--- src/rtl/matmul_seq_ctrl_if.sv ---
// -----------------------------------------------------------------------------
// matmul_seq_ctrl_if
// Handshake and datapath-control bundle between the matrix-multiply sequencer
// and whoever requests a multiply.
//
// Signals:
//   start, abort     requester -> sequencer : begin / cancel a full multiply
//   busy, done       sequencer -> requester : run in progress / run finished
//   read_addr_m1/m2  sequencer -> RAM banks : operand read addresses
//   acc_clr, acc_en  sequencer -> accumulators
//   res_valid        sequencer -> result sink, qualified by res_addr
//   cycle_cnt        sequencer -> requester, only when MATSEQ_CYCLE_CNT_EN
//                    is defined
//
// Modports:
//   master : the requester side (drives start/abort)
//   slave  : the sequencer side (drives everything else)
// -----------------------------------------------------------------------------
interface matmul_seq_ctrl_if #(
    parameter int ADDR_W = 4
);
    logic              start;
    logic              abort;
    logic              busy;
    logic              done;
    logic [ADDR_W-1:0] read_addr_m1;
    logic [ADDR_W-1:0] read_addr_m2;
    logic              acc_clr;
    logic              acc_en;
    logic              res_valid;
    logic [ADDR_W-1:0] res_addr;
`ifdef MATSEQ_CYCLE_CNT_EN
    logic [15:0]       cycle_cnt;
`endif

    modport master (
        output start, abort,
        input  busy, done, read_addr_m1, read_addr_m2,
        input  acc_clr, acc_en, res_valid, res_addr
`ifdef MATSEQ_CYCLE_CNT_EN
        , input cycle_cnt
`endif
    );

    modport slave (
        input  start, abort,
        output busy, done, read_addr_m1, read_addr_m2,
        output acc_clr, acc_en, res_valid, res_addr
`ifdef MATSEQ_CYCLE_CNT_EN
        , output cycle_cnt
`endif
    );
endinterface

--- src/rtl/matmul_seq_ctrl.sv ---
// -----------------------------------------------------------------------------
// matmul_seq_ctrl
// Sequencer for the complex matrix-multiply datapath. On start it walks every
// result element (i,j): clear accumulators (CLR), issue DIM operand reads
// (RUN), let the multiplier pipeline drain (WAIT), then flag the finished
// element (RES). After the last element it pulses done (DONE).
//
// Ports:
//   clk_fast  system clock
//   rst       asynchronous, active-high reset
//   bus       matmul_seq_ctrl_if.slave (start/abort in; busy, done, read
//             addresses, accumulator controls, result flag/address out)
//
// Optional: define MATSEQ_CYCLE_CNT_EN to add the 16-bit saturating busy
// cycle counter on bus.cycle_cnt.
//
// All outputs are decoded from registered state only, so an asynchronous
// reset forces them to 0 immediately.
// -----------------------------------------------------------------------------
module matmul_seq_ctrl #(
    parameter int DIM      = 3,
    parameter int ADDR_W   = 4,
    parameter int PIPE_LAT = 2
) (
    input  logic           clk_fast,
    input  logic           rst,
    matmul_seq_ctrl_if.slave bus
);
    localparam int IDX_W = $clog2(DIM);
    localparam logic [IDX_W-1:0]  LAST_IDX  = IDX_W'(DIM - 1);
    localparam logic [2:0]        LAST_WAIT = 3'(PIPE_LAT - 1);
    localparam logic [ADDR_W-1:0] DIM_A     = ADDR_W'(DIM);

    typedef enum logic [2:0] {
        S_IDLE, S_CLR, S_RUN, S_WAIT, S_RES, S_DONE
    } state_t;

    state_t            r_state, w_state_next;
    logic [IDX_W-1:0]  r_i, r_j, r_k;
    logic [IDX_W-1:0]  w_i_next, w_j_next, w_k_next;
    logic [2:0]        r_wait, w_wait_next;
    logic [PIPE_LAT-1:0] r_pipe;
    logic              w_issue;
    logic              w_flush;
    logic              w_busy, w_done, w_acc_clr, w_res_valid;
    logic [ADDR_W-1:0] w_addr_m1, w_addr_m2, w_res_addr;

    always_ff @(posedge clk_fast or posedge rst) begin
        if (rst) begin
            r_state <= S_IDLE;
            r_i     <= '0;
            r_j     <= '0;
            r_k     <= '0;
            r_wait  <= '0;
        end else begin
            r_state <= w_state_next;
            r_i     <= w_i_next;
            r_j     <= w_j_next;
            r_k     <= w_k_next;
            r_wait  <= w_wait_next;
        end
    end

    always_comb begin
        w_state_next = r_state;
        w_i_next     = r_i;
        w_j_next     = r_j;
        w_k_next     = r_k;
        w_wait_next  = r_wait;
        w_issue      = 1'b0;
        w_flush      = 1'b0;
        w_busy       = 1'b0;
        w_done       = 1'b0;
        w_acc_clr    = 1'b0;
        w_res_valid  = 1'b0;
        w_addr_m1    = '0;
        w_addr_m2    = '0;
        w_res_addr   = '0;

        case (r_state)
            S_IDLE: begin
                if (bus.start && !bus.abort)
                    w_state_next = S_CLR;
            end
            S_CLR: begin
                w_busy       = 1'b1;
                w_acc_clr    = 1'b1;
                w_k_next     = '0;
                w_wait_next  = '0;
                w_state_next = S_RUN;
            end
            S_RUN: begin
                w_busy    = 1'b1;
                w_issue   = 1'b1;
                w_addr_m1 = ADDR_W'(r_i) * DIM_A + ADDR_W'(r_k);
                w_addr_m2 = ADDR_W'(r_k) * DIM_A + ADDR_W'(r_j);
                if (r_k == LAST_IDX) begin
                    w_k_next     = '0;
                    w_state_next = S_WAIT;
                end else begin
                    w_k_next = r_k + 1'b1;
                end
            end
            S_WAIT: begin
                w_busy = 1'b1;
                if (r_wait == LAST_WAIT) begin
                    w_wait_next  = '0;
                    w_state_next = S_RES;
                end else begin
                    w_wait_next = r_wait + 1'b1;
                end
            end
            S_RES: begin
                w_busy      = 1'b1;
                w_res_valid = 1'b1;
                w_res_addr  = ADDR_W'(r_i) * DIM_A + ADDR_W'(r_j);
                if (r_j != LAST_IDX) begin
                    w_j_next     = r_j + 1'b1;
                    w_state_next = S_CLR;
                end else if (r_i != LAST_IDX) begin
                    w_j_next     = '0;
                    w_i_next     = r_i + 1'b1;
                    w_state_next = S_CLR;
                end else begin
                    w_state_next = S_DONE;
                end
            end
            S_DONE: begin
                w_done       = 1'b1;
                w_i_next     = '0;
                w_j_next     = '0;
                w_k_next     = '0;
                w_state_next = S_IDLE;
            end
            default: w_state_next = S_IDLE;
        endcase

        // Abort overrides whatever the state would have done next.
        if (bus.abort && r_state != S_IDLE) begin
            w_state_next = S_IDLE;
            w_i_next     = '0;
            w_j_next     = '0;
            w_k_next     = '0;
            w_wait_next  = '0;
            w_flush      = 1'b1;
        end
    end

    // Issue delay line: acc_en is the issue bit seen PIPE_LAT cycles later,
    // which lines it up with products reaching the accumulator input.
    generate
        for (genvar gi = 0; gi < PIPE_LAT; gi++) begin : g_pipe
            always_ff @(posedge clk_fast or posedge rst) begin
                if (rst)
                    r_pipe[gi] <= 1'b0;
                else if (w_flush)
                    r_pipe[gi] <= 1'b0;
                else if (gi == 0)
                    r_pipe[gi] <= w_issue;
                else
                    r_pipe[gi] <= r_pipe[(gi == 0) ? 0 : gi - 1];
            end
        end
    endgenerate

    assign bus.busy         = w_busy;
    assign bus.done         = w_done;
    assign bus.acc_clr      = w_acc_clr;
    assign bus.acc_en       = r_pipe[PIPE_LAT-1];
    assign bus.res_valid    = w_res_valid;
    assign bus.res_addr     = w_res_addr;
    assign bus.read_addr_m1 = w_addr_m1;
    assign bus.read_addr_m2 = w_addr_m2;

`ifdef MATSEQ_CYCLE_CNT_EN
    logic [15:0] r_cycle_cnt;

    // Cleared on an accepted start, counts busy cycles, saturates; abort
    // simply stops it because busy drops.
    always_ff @(posedge clk_fast or posedge rst) begin
        if (rst)
            r_cycle_cnt <= '0;
        else if (r_state == S_IDLE && bus.start && !bus.abort)
            r_cycle_cnt <= '0;
        else if (w_busy && r_cycle_cnt != 16'hFFFF)
            r_cycle_cnt <= r_cycle_cnt + 16'd1;
    end

    assign bus.cycle_cnt = r_cycle_cnt;
`endif

endmodule

--- src/flat_wrapper.sv ---
// flat-port wrapper written by rule: the top's interface ports become plain ports
module matmul_seq_ctrl_flat 
#(
    parameter int DIM      = 3,
    parameter int ADDR_W   = 4,
    parameter int PIPE_LAT = 2
)
  (clk_fast, rst, bus_start, bus_abort, bus_busy, bus_done, bus_read_addr_m1, bus_read_addr_m2, bus_acc_clr, bus_acc_en, bus_res_valid, bus_res_addr);
  matmul_seq_ctrl_if #(.ADDR_W(ADDR_W)) bus_i ();
  input  logic clk_fast;
  input  logic rst;
  input wire logic [$bits(bus_i.start)-1:0] bus_start;
  input wire logic [$bits(bus_i.abort)-1:0] bus_abort;
  output wire logic [$bits(bus_i.busy)-1:0] bus_busy;
  output wire logic [$bits(bus_i.done)-1:0] bus_done;
  output wire logic [$bits(bus_i.read_addr_m1)-1:0] bus_read_addr_m1;
  output wire logic [$bits(bus_i.read_addr_m2)-1:0] bus_read_addr_m2;
  output wire logic [$bits(bus_i.acc_clr)-1:0] bus_acc_clr;
  output wire logic [$bits(bus_i.acc_en)-1:0] bus_acc_en;
  output wire logic [$bits(bus_i.res_valid)-1:0] bus_res_valid;
  output wire logic [$bits(bus_i.res_addr)-1:0] bus_res_addr;
  assign bus_i.start = bus_start;
  assign bus_i.abort = bus_abort;
  assign bus_busy = bus_i.busy;
  assign bus_done = bus_i.done;
  assign bus_read_addr_m1 = bus_i.read_addr_m1;
  assign bus_read_addr_m2 = bus_i.read_addr_m2;
  assign bus_acc_clr = bus_i.acc_clr;
  assign bus_acc_en = bus_i.acc_en;
  assign bus_res_valid = bus_i.res_valid;
  assign bus_res_addr = bus_i.res_addr;
  matmul_seq_ctrl #(.DIM(DIM), .ADDR_W(ADDR_W), .PIPE_LAT(PIPE_LAT)) u_core (.clk_fast(clk_fast), .rst(rst), .bus(bus_i));
endmodule
--- config.mk ---
export PLATFORM = ihp-sg13g2
export DESIGN_NAME = matmul_seq_ctrl_flat
export DESIGN_NICKNAME = d
export VERILOG_FILES = /design/src/rtl/matmul_seq_ctrl_if.sv /design/src/rtl/matmul_seq_ctrl.sv /design/src/flat_wrapper.sv
export SDC_FILE = /design/constraint.sdc
export NUM_CORES = 1
export LEC_CHECK = 0
export BUFFER_PORTS_ARGS = -buffer_cell sg13g2_buf_1
export CORE_ASPECT_RATIO = 1.4
export CORE_UTILIZATION = 35
export DETAILED_ROUTE_END_ITERATION = 8
export SYNTH_ARGS = -nofsm -noshare
export SYNTH_HDL_FRONTEND = slang
export SYNTH_SLANG_ARGS = --single-unit
--- constraint.sdc ---
create_clock -name clk_fast -period 0.9 [get_ports clk_fast]
set_input_delay 0.09 -clock clk_fast [delete_from_list [all_inputs] [get_ports clk_fast]]
set_output_delay 0.09 -clock clk_fast [all_outputs]
set_load 0.01 [all_outputs]
--- ihp-sg13g2_excerpts/config.mk ---
# Excerpt of ihp-sg13g2/config.mk
# The design's config.mk overrides what is set with ?=.
export DONT_USE_CELLS += \
sg13g2_lgcp_1 \
sg13g2_sighold \
sg13g2_slgcp_1 \
sg13g2_dfrbp_2
export IO_PLACER_V ?= Metal2
export IO_PLACER_H ?= Metal3
export CORE_MARGIN ?= 17.5
export PLACE_DENSITY ?= 0.65
export MIN_ROUTING_LAYER    ?= Metal2
export MAX_ROUTING_LAYER    ?= Metal5
--- ihp-sg13g2_excerpts/tech.lef ---
# Excerpt of ihp-sg13g2/lef/sg13g2_tech.lef
LAYER Metal1
  TYPE ROUTING ;
  DIRECTION HORIZONTAL ;
  PITCH 0.42 ;
  WIDTH 0.16 ;
END Metal1
LAYER Metal2
  TYPE ROUTING ;
  DIRECTION VERTICAL ;
  PITCH 0.48 ;
  WIDTH 0.20 ;
END Metal2
LAYER Metal3
  TYPE ROUTING ;
  DIRECTION HORIZONTAL ;
  PITCH 0.42 ;
  WIDTH 0.20 ;
END Metal3
LAYER Metal4
  TYPE ROUTING ;
  DIRECTION VERTICAL ;
  PITCH 0.48 ;
  WIDTH 0.20 ;
END Metal4
LAYER Metal5
  TYPE ROUTING ;
  DIRECTION HORIZONTAL ;
  PITCH 0.42 ;
  WIDTH 0.20 ;
END Metal5
# Excerpt of ihp-sg13g2/lef/sg13g2_stdcell.lef
SITE CoreSite
  CLASS CORE ;
  SIZE 0.48 BY 3.78 ;
END CoreSite
--- ihp-sg13g2_excerpts/setRC.tcl ---
# Excerpt of ihp-sg13g2/setRC.tcl
# Resistance in kohm and capacitance in pF, per um of wire. Final timing uses extracted values instead.
set_layer_rc -layer Metal2 -resistance 2.53519E-03 -capacitance 1.69121E-04
set_layer_rc -layer Metal3 -resistance 1.54329E-03 -capacitance 1.82832E-04
set_layer_rc -layer Metal4 -resistance 6.31424E-04 -capacitance 1.66454E-04
set_layer_rc -layer Metal5 -resistance 6.84051E-04 -capacitance 8.57431E-05
set_wire_rc -signal -resistance 2.07259E-03 -capacitance 1.73072E-04
set_wire_rc -clock -resistance 2.48603E-03 -capacitance 1.44812E-04
--- ihp-sg13g2_excerpts/cells.lib ---
/* An excerpt, not the whole library; the values are those that the flow read. It holds, for a
   selection of cell families, the type with the most instances after synthesis of run 1. Some cells
   of the worst setup path after synthesis of run 1 are included. Delay tables are given for some
   arcs of that path, cut to the rows and columns near its slews and loads. Where several tables fit
   an arc's edges, the slowest sets its delay; tables that set no delay on this path are left out.
   Everything else is left out. */
/* ihp-sg13g2/lib/sg13g2_stdcell_typ_1p20V_25C.lib */
library (sg13g2_stdcell_typ_1p20V_25C) {
  delay_model : table_lookup;
  capacitive_load_unit (1,pf);
  leakage_power_unit : "1pW";
  time_unit : "1ns";
  voltage_unit : "1V";
  nom_temperature : 25;
  nom_voltage : 1.2;
  operating_conditions (sg13g2_stdcell_typ_1p20V_25C) {
    process : 1;
    temperature : 25;
    voltage : 1.2;
  }
  lu_table_template (TIMING_DELAY_7x7ds1) {
    variable_1 : input_net_transition;
    variable_2 : total_output_net_capacitance;
  }
  cell (sg13g2_a21oi_2) {
    area : 14.5152;
    pin (Y) {
      direction : "output";
      function : "!((A1*A2)+B1)";
      timing () {
        related_pin : "B1";
        timing_sense : negative_unate;
        timing_type : combinational;
        when : "(A1 * !A2)";
        cell_rise (TIMING_DELAY_7x7ds1) {
          index_1 ("0.0186, 0.0966, 0.174");
          index_2 ("0.001, 0.0468");
          values ( \
            "0.0401992, 0.177198", \
            "0.0660543, 0.212434", \
            "0.0811689, 0.246335" \
          );
        }
      }
    }
    pin (A1) {
      direction : "input";
      capacitance : 0.00581304;
      rise_capacitance : 0.00575811;
      fall_capacitance : 0.00586796;
    }
    pin (A2) {
      direction : "input";
      capacitance : 0.00608028;
      rise_capacitance : 0.00617136;
      fall_capacitance : 0.0059892;
    }
    pin (B1) {
      direction : "input";
      capacitance : 0.00564011;
      rise_capacitance : 0.00578165;
      fall_capacitance : 0.00549856;
    }
  }
  cell (sg13g2_and2_2) {
    area : 10.8864;
    pin (X) {
      direction : "output";
      function : "(A*B)";
      timing () {
        related_pin : "A";
        timing_sense : positive_unate;
        timing_type : combinational;
        cell_fall (TIMING_DELAY_7x7ds1) {
          index_1 ("0.0186, 0.0966");
          index_2 ("0.001, 0.0468");
          values ( \
            "0.0697202, 0.133796", \
            "0.107872, 0.173003" \
          );
        }
      }
    }
    pin (A) {
      direction : "input";
      capacitance : 0.00253864;
      rise_capacitance : 0.00254264;
      fall_capacitance : 0.00253463;
    }
    pin (B) {
      direction : "input";
      capacitance : 0.00255322;
      rise_capacitance : 0.00261141;
      fall_capacitance : 0.00249503;
    }
  }
  cell (sg13g2_buf_16) {
    area : 45.36;
    pin (X) {
      direction : "output";
      function : "A";
      timing () {
        related_pin : "A";
        timing_sense : positive_unate;
        timing_type : combinational;
        cell_fall (TIMING_DELAY_7x7ds1) {
          index_1 ("0.0186, 0.0966, 0.174");
          index_2 ("0.001, 0.3744");
          values ( \
            "0.0631229, 0.12956", \
            "0.100157, 0.167888", \
            "0.124746, 0.194519" \
          );
        }
      }
    }
    pin (A) {
      direction : "input";
      capacitance : 0.0170499;
      rise_capacitance : 0.0173358;
      fall_capacitance : 0.016764;
    }
  }
  cell (sg13g2_dfrbpq_1) {
    area : 48.9888;
    cell_leakage_power : 510.516;
    pin (Q) {
      direction : "output";
      function : "IQ";
      timing () {
        related_pin : "CLK";
        timing_sense : non_unate;
        timing_type : rising_edge;
        cell_fall (TIMING_DELAY_7x7ds1) {
          index_1 ("0.0186, 0.0966");
          index_2 ("0.001, 0.0234");
          values ( \
            "0.154285, 0.209118", \
            "0.191894, 0.246853" \
          );
        }
      }
    }
    pin (CLK) {
      direction : "input";
      capacitance : 0.00276968;
      rise_capacitance : 0.00296935;
      fall_capacitance : 0.00253673;
    }
    pin (D) {
      direction : "input";
      capacitance : 0.00141962;
      rise_capacitance : 0.00140953;
      fall_capacitance : 0.00142972;
    }
    pin (RESET_B) {
      direction : "input";
      capacitance : 0.00508666;
      rise_capacitance : 0.00509659;
      fall_capacitance : 0.00507838;
    }
    ff (IQ,IQN) {
      clear : "RESET_B'";
      clocked_on : "CLK";
      next_state : "D";
    }
  }
  cell (sg13g2_nor2_1) {
    area : 7.2576;
    cell_leakage_power : 82.9235;
    pin (Y) {
      direction : "output";
      function : "!(A+B)";
    }
    pin (A) {
      direction : "input";
      capacitance : 0.00304068;
      rise_capacitance : 0.00301218;
      fall_capacitance : 0.00306918;
    }
    pin (B) {
      direction : "input";
      capacitance : 0.00291906;
      rise_capacitance : 0.00299277;
      fall_capacitance : 0.00284534;
    }
  }
  cell (sg13g2_o21ai_1) {
    area : 9.072;
    cell_leakage_power : 126.64;
    pin (Y) {
      direction : "output";
      function : "!((A1+A2)*B1)";
    }
    pin (A1) {
      direction : "input";
      capacitance : 0.00337155;
      rise_capacitance : 0.00346418;
      fall_capacitance : 0.00327892;
    }
    pin (A2) {
      direction : "input";
      capacitance : 0.0033406;
      rise_capacitance : 0.00352754;
      fall_capacitance : 0.00315366;
    }
    pin (B1) {
      direction : "input";
      capacitance : 0.00320963;
      rise_capacitance : 0.00329962;
      fall_capacitance : 0.00311964;
    }
  }
}
# Word-level counts from Yosys, hierarchy flattened

Cells that the tools add are included.

Output and inout port bits: 17
Flip-flop bits (word level): 14
Word-level logic and storage cells: 76

Multipliers: 2
Mux-type cells: 32
Add/subtract/negate cells: 7
Equality and inequality tests: 15
Reduce and logical (&&, ||, !) cells: 13

Operators by type and width:

| operator            | number |
|---|---|
| $mux 3              | 8 |
| $mux 2              | 8 |
| $pmux 3 s5          | 1 |
| $add 4x2->4         | 3 |
| $mux 4              | 3 |
| $ne 3x1->1 const B  | 4 |
| $pmux 2 s2          | 3 |
| $reduce_bool 3->1   | 4 |
| $mul 2x2->4 const B | 2 |
| $mux 1              | 8 |
| $add 2x1->2 const B | 3 |
| $eq 3x1->1 const B  | 2 |
| $eq 3x2->1 const B  | 2 |
| $eq 3x3->1 const B  | 2 |
| $pmux 3 s2          | 1 |
| $reduce_and 3->1    | 2 |
| $ne 2x2->1 const B  | 2 |
| $ne 4x1->1 const B  | 1 |
| $reduce_or 4->1     | 1 |
| $add 3x1->3 const B | 1 |
| $logic_not 3->1     | 1 |
| $ne 3x3->1 const B  | 1 |
| $eq 2x2->1 const B  | 1 |
| $logic_and 1x1->1   | 2 |
| other kinds (3)     | 3 |

# Longest topological paths before layout

Gate-level depths: netlist of run 1.

Word-level depth: 5
Mapped depth: 5
Depth with buffers taken out: 4

# Worst setup path after synthesis of run 1

No wires, ideal clock.

Kind: reg2reg
Start point: register u_core.r_state[1]
End point: register u_core.r_i[1]
Arrival time: 0.727 ns
Setup slack: 0.050 ns
Period minus slack after synthesis: 0.850 ns
Stages on the path, launching flop included: 6
Library setup time: 0.122 ns
Buffers on the path: 1
Cells stage by stage: dfrbpq_1 > buf_16 > nand2b_2 > and2_2 > a21oi_2 > mux2_1

Word-level cells in the longest chain between the ends: 4

Ends and longest elaborated chain:

| what                                                      | RTL line               | text |
|---|---|---|
| start, declared                                           | matmul_seq_ctrl.sv:38  | `state_t r_state, w_state_next;` |
| start signal, assigned                                    | matmul_seq_ctrl.sv:56  | `r_state <= w_state_next;` |
| $reduce_bool 3->1                                         | matmul_seq_ctrl.sv:139 | `if (bus.abort && r_state != S_IDLE) begin` |
| $logic_and 1x1->1                                         | matmul_seq_ctrl.sv:139 |  |
| $ne 3x3->1 (no source line), or another cell as far along | -                      |  |
| $reduce_and 3->1 (no source line)                         | -                      |  |
| end signal, assigned                                      | matmul_seq_ctrl.sv:57  | `r_i <= w_i_next;` |
| end, declared                                             | matmul_seq_ctrl.sv:39  | `logic [IDX_W-1:0] r_i, r_j, r_k;` |

Parallel ways exist; a longest one is shown, timed or not.
A chain may end at the register's enable or synchronous reset.

# Worst setup path in the final report of run 1

Start point: register u_core.r_state[2]
End point: output bus_res_addr[3]

Word-level cells in the longest chain between the ends: 2

Ends and longest elaborated chain:

| what          | RTL line              | text |
|---|---|---|
| $eq 3x3->1    | matmul_seq_ctrl.sv:80 | `case (r_state)` |
| $mux 4        | matmul_seq_ctrl.sv:80 |  |
| end, declared | flat_wrapper.sv:21    | `output wire logic [$bits(bus_i.res_addr)-1:0] bus_res_addr;` |

Every way passes these cells.

# Cells and area after synthesis of run 1, for the excerpt's cell types

Instances and area:

| cell type        | number | area of all instances (um2) |
|---|---|---|
| nor2_1           | 20     | 145.2 |
| o21ai_1          | 16     | 145.2 |
| dfrbpq_1         | 14     | 685.8 |
| buf_16           | 1      | 45.4 |
| a21oi_2          | 1      | 14.5 |
| and2_2           | 1      | 10.9 |
| other types (25) | 92     | 959.7 |
| total            | 145    | 2,006.6 |

# Slew, load and delay along the worst setup path after synthesis of run 1

No wires, ideal clock.

Kind: reg2reg
Clock arrival at the launching flip-flop: 0.0000 ns

Arc by arc:

| cell type | timing arc | transitions  | input transition (ns) | output load (pF) | cell delay (ns) | output arrival (ns) |
|---|---|---|---|---|---|---|
| dfrbpq_1  | CLK -> Q   | rise -> fall | 0.0000                | 0.0168           | 0.1839          | 0.1839 |
| buf_16    | A -> X     | fall -> fall | 0.0597                | 0.0306           | 0.0880          | 0.2718 |
| nand2b_2  | A_N -> Y   | fall -> fall | 0.0231                | 0.0194           | 0.1281          | 0.4000 |
| and2_2    | A -> X     | fall -> fall | 0.0714                | 0.0145           | 0.1146          | 0.5146 |
| a21oi_2   | B1 -> Y    | fall -> rise | 0.0385                | 0.0051           | 0.0593          | 0.5738 |
| mux2_1    | S -> X     | rise -> fall | 0.0503                | 0.0014           | 0.1534          | 0.7273 |

Arrival time: 0.7273 ns
Data required time: 0.7775 ns
Setup slack: 0.0502 ns

==> results of run 1 <==
worst max-delay path, stage by stage (launching register included):
cell and delay, ns:
dfrbpq_2 0.20, buf_1 0.08, nand2b_2 0.07, nand2b_2 0.14
buf_1 0.09, nor2_2 0.05, buf_2 0.09
sequential cells by signal, indices dropped and copies added, names as in the netlist:
name and flops:
u_core.r_j 2, u_core.bus.acc_en 1, u_core.r_wait 3, u_core.r_i 2, u_core.r_state 3, u_core.r_pipe 1, u_core.r_k 2
cell usage in the layout, fill, tap and decap left out, drive strengths merged, types with 3 or more instances in the layout:
master,n
inv,12
and2,3
a21o,3
buf,72
xor2,3
nor2b,8
nand2b,11
nor4,4
nand2,6
a22oi,3
nor2,21
o21ai,16
xnor2,7
nor3,4
a21oi,8
dfrbpq,14
mux2,3
cell families after synthesis:
kind of cell	synth area share (%)
simple gates	29.0
mux	2.71
xor+xnor	7.23
buf+inv	10.8
flops	34.2
compound gates	16.1
per-stage QoR:
stage / std cells / power (mW) / instance area, µm² / setup slack (ns)
2_1_floorplan: 145 / 1.60 / 2010 / 0.0502
3_3_place_gp: 179 / 1.73 / 2210 / 0.0186
3_5_place_dp: 179 / 1.76 / 2210 / -0.0140
4_1_cts: 196 / 2.12 / 2500 / -0.108
5_1_grt: 207 / 2.36 / 2650 / -0.142
6_report: 207 / 2.22 / 2650 / -0.0826
final cells by class:
class | instances | area [µm²]
clock buffers | 3 | 43.5
fillers | 338 | 2850
inverters | 12 | 74.4
multi-input cells | 109 | 1160
flip-flops and latches | 14 | 700
repair buffers | 69 | 671
per-layer routing:
layer | GRT usage [%] | vias up | share of wire (%) | wire [µm]
Metal1 | - | 620 | - | -
Metal2 | 14.3 | 540 | 58 | 2560
Metal3 | 6.84 | 27 | 38 | 1700
Metal4 | 0 | 0 | 3.5 | 155
Metal5 | 0 | - | 0 | 0
what timing repair did:
item / 4_1_cts / 5_1_grt
resized for setup: 41 / 19
endpoints found under the setup margin: 21 / 27
hold buffers: 0 / 0
pin swaps: 13 / 6
setup buffers: 15 / 13
where the power goes:
group | switching, mW | total, mW | internal [mW]
clock | 0.125 | 0.249 | 0.123
sequential | 0.0712 | 1.06 | 0.986
combinational | 0.466 | 0.915 | 0.449
total | 0.663 | 2.22 | 1.56
worst max-delay path by stage:
stage | start | to | slack, ns | cells past startpoint
finish | u_core.r_state[2]$_DFFE_PP0P_ | bus_res_addr[3] | -0.08 | 6
global route | u_core.r_state[2]$_DFFE_PP0P_ | bus_read_addr_m1[2] | -0.14 | 5
CTS | u_core.r_state[2]$_DFFE_PP0P_ | bus_read_addr_m1[2] | -0.11 | 5
detailed placement | u_core.r_state[1]$_DFFE_PP0P_ | u_core.r_wait[1]$_DFFE_PP0P_ | -0.01 | 4
global placement | bus_abort | u_core.r_i[1]$_DFFE_PP0P_ | 0.02 | 6
floorplan | u_core.r_state[1]$_DFFE_PP0P_ | u_core.r_i[1]$_DFFE_PP0P_ | 0.05 | 5
==> metrics.md, run 1 <==
| Metric | Value |
|---|---|
| Clk_skew | about 0.0016 ns |
| Slew HR | a little over 90% |
| Area of the core | ~5500 µm² |
| Vias/cell | 5.73 |
| GRT overflow | 0 |
| Clock slew at reported path FFs | about 0.05 ns |
| Synth Cell Area | between 2000 and 2500 µm² |
| Cell Pwr Density | 837 nW/µm² |
| DRT Pass-1 Iters | 4 |
| Worst-skew pair later-pin latency | roughly 0.18 ns |
| Worst Path Max Fanout | 4 |
| Ant diodes | 0 |
| Final ANT Viol Nets | 0 |
| Failing checks | negative setup slack |
| Global-route wire length before repair | slightly above 7000 µm |
| Synth Net Count | 149 |
| Initial Utilization | 36.4% |
| Tap cells | 0 |
| Cell row count | 23 |
| Worst vdd ir | between 0.006 and 0.007 V |
| Nets | between 200 and 250 |
| Post-DP HPWL | approximately 3300 µm |
| F_max | between 1000 and 1500 MHz |
| Yosys cell types | 31 |
| Mapped Avg Cell Area | between 10 and 15 µm² |
| Top post-synthesis cells by area | dfrbpq_1, nor2_1, o21ai_1 |
| CTS tree | built |
| Worst setup SP type | flop |
| Leak pwr | about 190 nW |
| Vias in the first global route | ~1100 |
| Clk root buf | buf_4 |
| Vias | around 1200 |
| Hold crit path type | in2async |
| Worst reg2reg setup slack | 0 ns |
| Final wirelength | 4420 µm |
| Synth Flop Type | dfrbpq_1 |
| Setup_tns | -0.745 ns |
| Worst Reg-to-Reg Cells | 6 |
| Mapped Cells | between 100 and 150 |
| Worst R2R End | u_core.r_wait[2]$_DFFE_PP0P_ |
| DR WL/cell | 21.4 µm |
| RSZ-0062 raised after global routing | yes |
| Tmin final | just under 1 ns |
| #FFs+latches synth | 14 |
| Inserted Clock Buffers | 3 |
| Slew Limit Fails | 0 |
| Top cell type's share of synthesized area | between 30% and 40% |
| Die Wd | a little under 100 µm |
| Critical Path End Type | output port |
| RD Place Congestion | approximately 0.45 |
| Worst hold slack | around 0.18 ns |
| Post-route worst setup slack | -0.0826 ns |
| Port bufs | 20 |
| Yosys warns | 1 |
| Sequential fraction of the synthesis area | 34.2% |
| Clock Sink Count | 14 |
| Drt drc | 0 |
| I/O pin cnt | 21 |
| Max-fanout violation count | 0 |
| Iteration-0 DRC Markers | ~120 |
| Status | finished with violations |
| Largest area contributor in the synthesized netlist | dfrbpq_1 |
| Largest net degree at the start of global routing | 9 |
| Share of layout cells above drive strength 1 | about a third |
| Final Hold Fails | 0 |
| Worst path arrival time | between 0.8 and 0.9 ns |
| Synth cell count leaders | nor2_1, o21ai_1, dfrbpq_1 |
| WP data required | about 0.81 ns |
| Final Setup Violations | 13 |
| Final Util | 48.2% |
| Worst slew pin tran | around 0.2 ns |
| Max Cap Viol | 0 |
| Die area | ~12000 µm² |
| Die Ht | 125 µm |
| Period utilization | 109% |
| Initial antenna violation count | 0 |
| CP Class | reg2out |
| Reg-to-Reg Start | u_core.r_state[2]$_DFFE_PP0P_ |
| CTS H-tree lvls | 1 |
| Top-count cell post-synth | nor2_1 |
| Layout area overhead | 32.3% |
| Total Routing Usage GR | slightly above 5% |
| Clock Path Buffers | 2 |
Power figures use the tool's default switching activity.
==> run 2, diff against run 1 <==
--- a/config.mk
+++ b/config.mk
@@ -6,6 +6,7 @@
 export NUM_CORES = 1
 export LEC_CHECK = 0
 export BUFFER_PORTS_ARGS = -buffer_cell sg13g2_buf_1
+export CAP_MARGIN = 10
 export CORE_ASPECT_RATIO = 1.4
 export CORE_UTILIZATION = 35
 export DETAILED_ROUTE_END_ITERATION = 8
==> constraint.sdc (replaced) <==
create_clock -name clk_fast -period 0.8 [get_ports clk_fast]
set_input_delay 0.08 -clock clk_fast [delete_from_list [all_inputs] [get_ports clk_fast]]
set_output_delay 0.08 -clock clk_fast [all_outputs]
set_load 0.01 [all_outputs]
==> metrics.md, run 2 (synthesized netlist as in run 1, its figures left out) <==
| Metric | Value |
|---|---|
| Drt drc | 0 (unchanged) |
| Critical Path End Type | output port |
| Iteration-0 DRC Markers | 53 (-56%) |
| Fillers | 344 (+1.8%) |
| GRT overflow | 0 (unchanged) |
| Final total power | 2.69 mW (+21%) |
| Worst-skew pair later-pin latency | 0.18 ns (about the same) |
| Worst setup SP type | flop |
| Vias/cell | 5.41 (-5.6%) |
| Slew Limit Fails | 0 (unchanged) |
| CTS H-tree lvls | 1 (unchanged) |
| Global-route wire length before repair | 7420 µm (+4.7%) |
| Inserted Clock Buffers | 3 (unchanged) |
| Post-Place Worst Slack | -0.0546 ns (-0.0406 ns) |
| Ant diodes | 0 (unchanged) |
| Clock Path Buffers | 2 (unchanged) |
| Final wirelength | 4660 µm (+5.4%) |
| Worst slew pin tran | 0.169 ns (-0.0308 ns) |
| CTS tree | built |
| Period utilization | 123% |
| RSZ-0062 raised after global routing | yes |
| Leak pwr | 180 nW (-6.7%) |
| Clk_skew | 0.00487 ns (+0.00328 ns) |
| Clock slew at reported path FFs | 0.06 ns (about the same) |
| Total Routing Usage GR | 5.38% (+0.29 points) |
| Worst path arrival time | 0.90 ns (about the same) |
| Max-fanout violation count | 0 (unchanged) |
| Tap cells | 0 (unchanged) |
| Vias in the first global route | 1218 (+7.8%) |
| Cell Pwr Density | 936 nW/µm² (+12%) |
| Initial antenna violation count | 0 (unchanged) |
| WP data required | 0.72 ns (-0.09 ns) |
| Cell row count | 23 (unchanged) |
| RD Place Congestion | 0.455 (+1.0%) |
| Worst hold slack | 0.249 ns (+0.0686 ns) |
| Routed wl Metal4 | 149 µm (-3.9%) |
| Worst vdd ir | 0.0142 V (+120%) |
| Clock Sink Count | 14 (unchanged) |
| Layout area overhead | 43.4% |
| Initial Utilization | 36.4% (unchanged) |
| DRT Pass-1 Iters | 4 (unchanged) |
| Metal3 WL | 1650 µm (-2.9%) |
| Largest regs | u_core.r_state: 3 flops, u_core.r_wait: 3 flops |
| F_max | 1020 MHz |
| Status | finished with violations |
| Final Setup Violations | 29 (+16) |
| Final Hold Fails | 0 (unchanged) |
| I/O pin cnt | 21 (unchanged) |
| Area of the core | 5510 µm² (unchanged) |
| Post-CTS Hold Fix Bufs | 0 (unchanged) |
| Post-route worst setup slack | -0.180 ns (-0.0976 ns) |
| Worst Path Max Fanout | 4 (unchanged) |
| Share of layout cells above drive strength 1 | 41.3% (+6.5 points) |
| CP Class | reg2out |
| Die Wd | 99.0 µm (unchanged) |
| Commonest non-fill, non-tap cell in the layout | buf_1 |
| Post-DP HPWL | 3250 µm (-1.7%) |
| Tmin final | between 0.9 and 1 ns |
| Metal2 WL | 2860 µm (+11%) |
| Failing checks | negative setup slack |
| Largest net degree at the start of global routing | 9 (unchanged) |
| Clk root buf | buf_4 |
| Die Ht | 125 µm (unchanged) |
| DR WL/cell | 20.9 µm (-2.2%) |
| Nets | 228 (+7.0%) |
| Most frequent cells in the layout | buf_1, buf_2, o21ai_1, nor2_2 |
| Max Cap Viol | 0 (unchanged) |
| Port bufs | 20 (unchanged) |
| Slew HR | 93.2% (+1.2 points) |
| Final ANT Viol Nets | 0 (unchanged) |
| Vias | 1207 (+1.7%) |
| Die area | 12300 µm² (unchanged) |
| Hold crit path type | in2reg |
## run 2: where the power goes
group	internal (mW)	switching (mW)	total, mW
sequential	1.11	0.0740	1.18
combinational	0.616	0.583	1.20
clock	0.153	0.159	0.312
## run 2: critical path: stages (launching register included)
cell      delay (ns)
dfrbpq_2        0.21
buf_1           0.08
buf_2           0.08
or2_2           0.14
buf_4           0.09
nor2_2          0.05
buf_2           0.08
## run 2: path summary, 6_finish.rpt
kind | depth (start not counted) | from | slack, ns | end
min reg2reg | 1 | u_core.r_pipe[0]$_DFF_PP0_ | 0.27 | u_core.bus.acc_en$_DFF_PP0_
max reg2reg | 7 | u_core.r_state[1]$_DFFE_PP0P_ | -0.15 | u_core.r_wait[2]$_DFFE_PP0P_
max in group asynchronous | 3 | rst | 0.49 | u_core.r_i[0]$_DFFE_PP0P_
min | 4 | bus_start | 0.25 | u_core.r_state[0]$_DFFE_PP0P_
max | 6 | u_core.r_state[1]$_DFFE_PP0P_ | -0.18 | bus_acc_clr
min in group asynchronous | 3 | rst | 0.26 | u_core.r_wait[1]$_DFFE_PP0P_
## run 2: layout make-up
type / count / area (µm²) / share of cell area [%]
Sequential cell: 14 / 700 / 24.3
Inverter: 12 / 70.8 / 2.46
Clock buffer: 4 / 50.8 / 1.77
Multi-Input combinational cell: 109 / 1230 / 42.6
Timing Repair Buffer: 84 / 829 / 28.8
## run 2: what timing repair did
item | CTS | global route
setup buffers | 17 | 9
gates resized for setup | 55 | 20
pin swaps | 19 | 17
setup endpoints to repair | 27 | 29
## run 2: stage by stage
stage	TNS [ns]	utilization, %	std cells	cell area (µm²)
3_3_place_gp	-0.0576	43.3	195	2380
5_1_grt	-5.06	52.2	223	2880
2_1_floorplan	-0.0353	-	145	2010
3_5_place_dp	-0.368	43.3	195	2380
6_report	-3.51	52.2	223	2880
4_1_cts	-3.39	50.1	216	2760
## run 2: per-layer routing
layer | GRT usage [%] | vias to the layer above | part of all wire, %
Metal3 | 6.87 | 27 | 35
Metal4 | 0 | 0 | 3.2
Metal2 | 15.5 | 532 | 61
Metal1 | - | 648 | -
Metal5 | 0 | - | 0
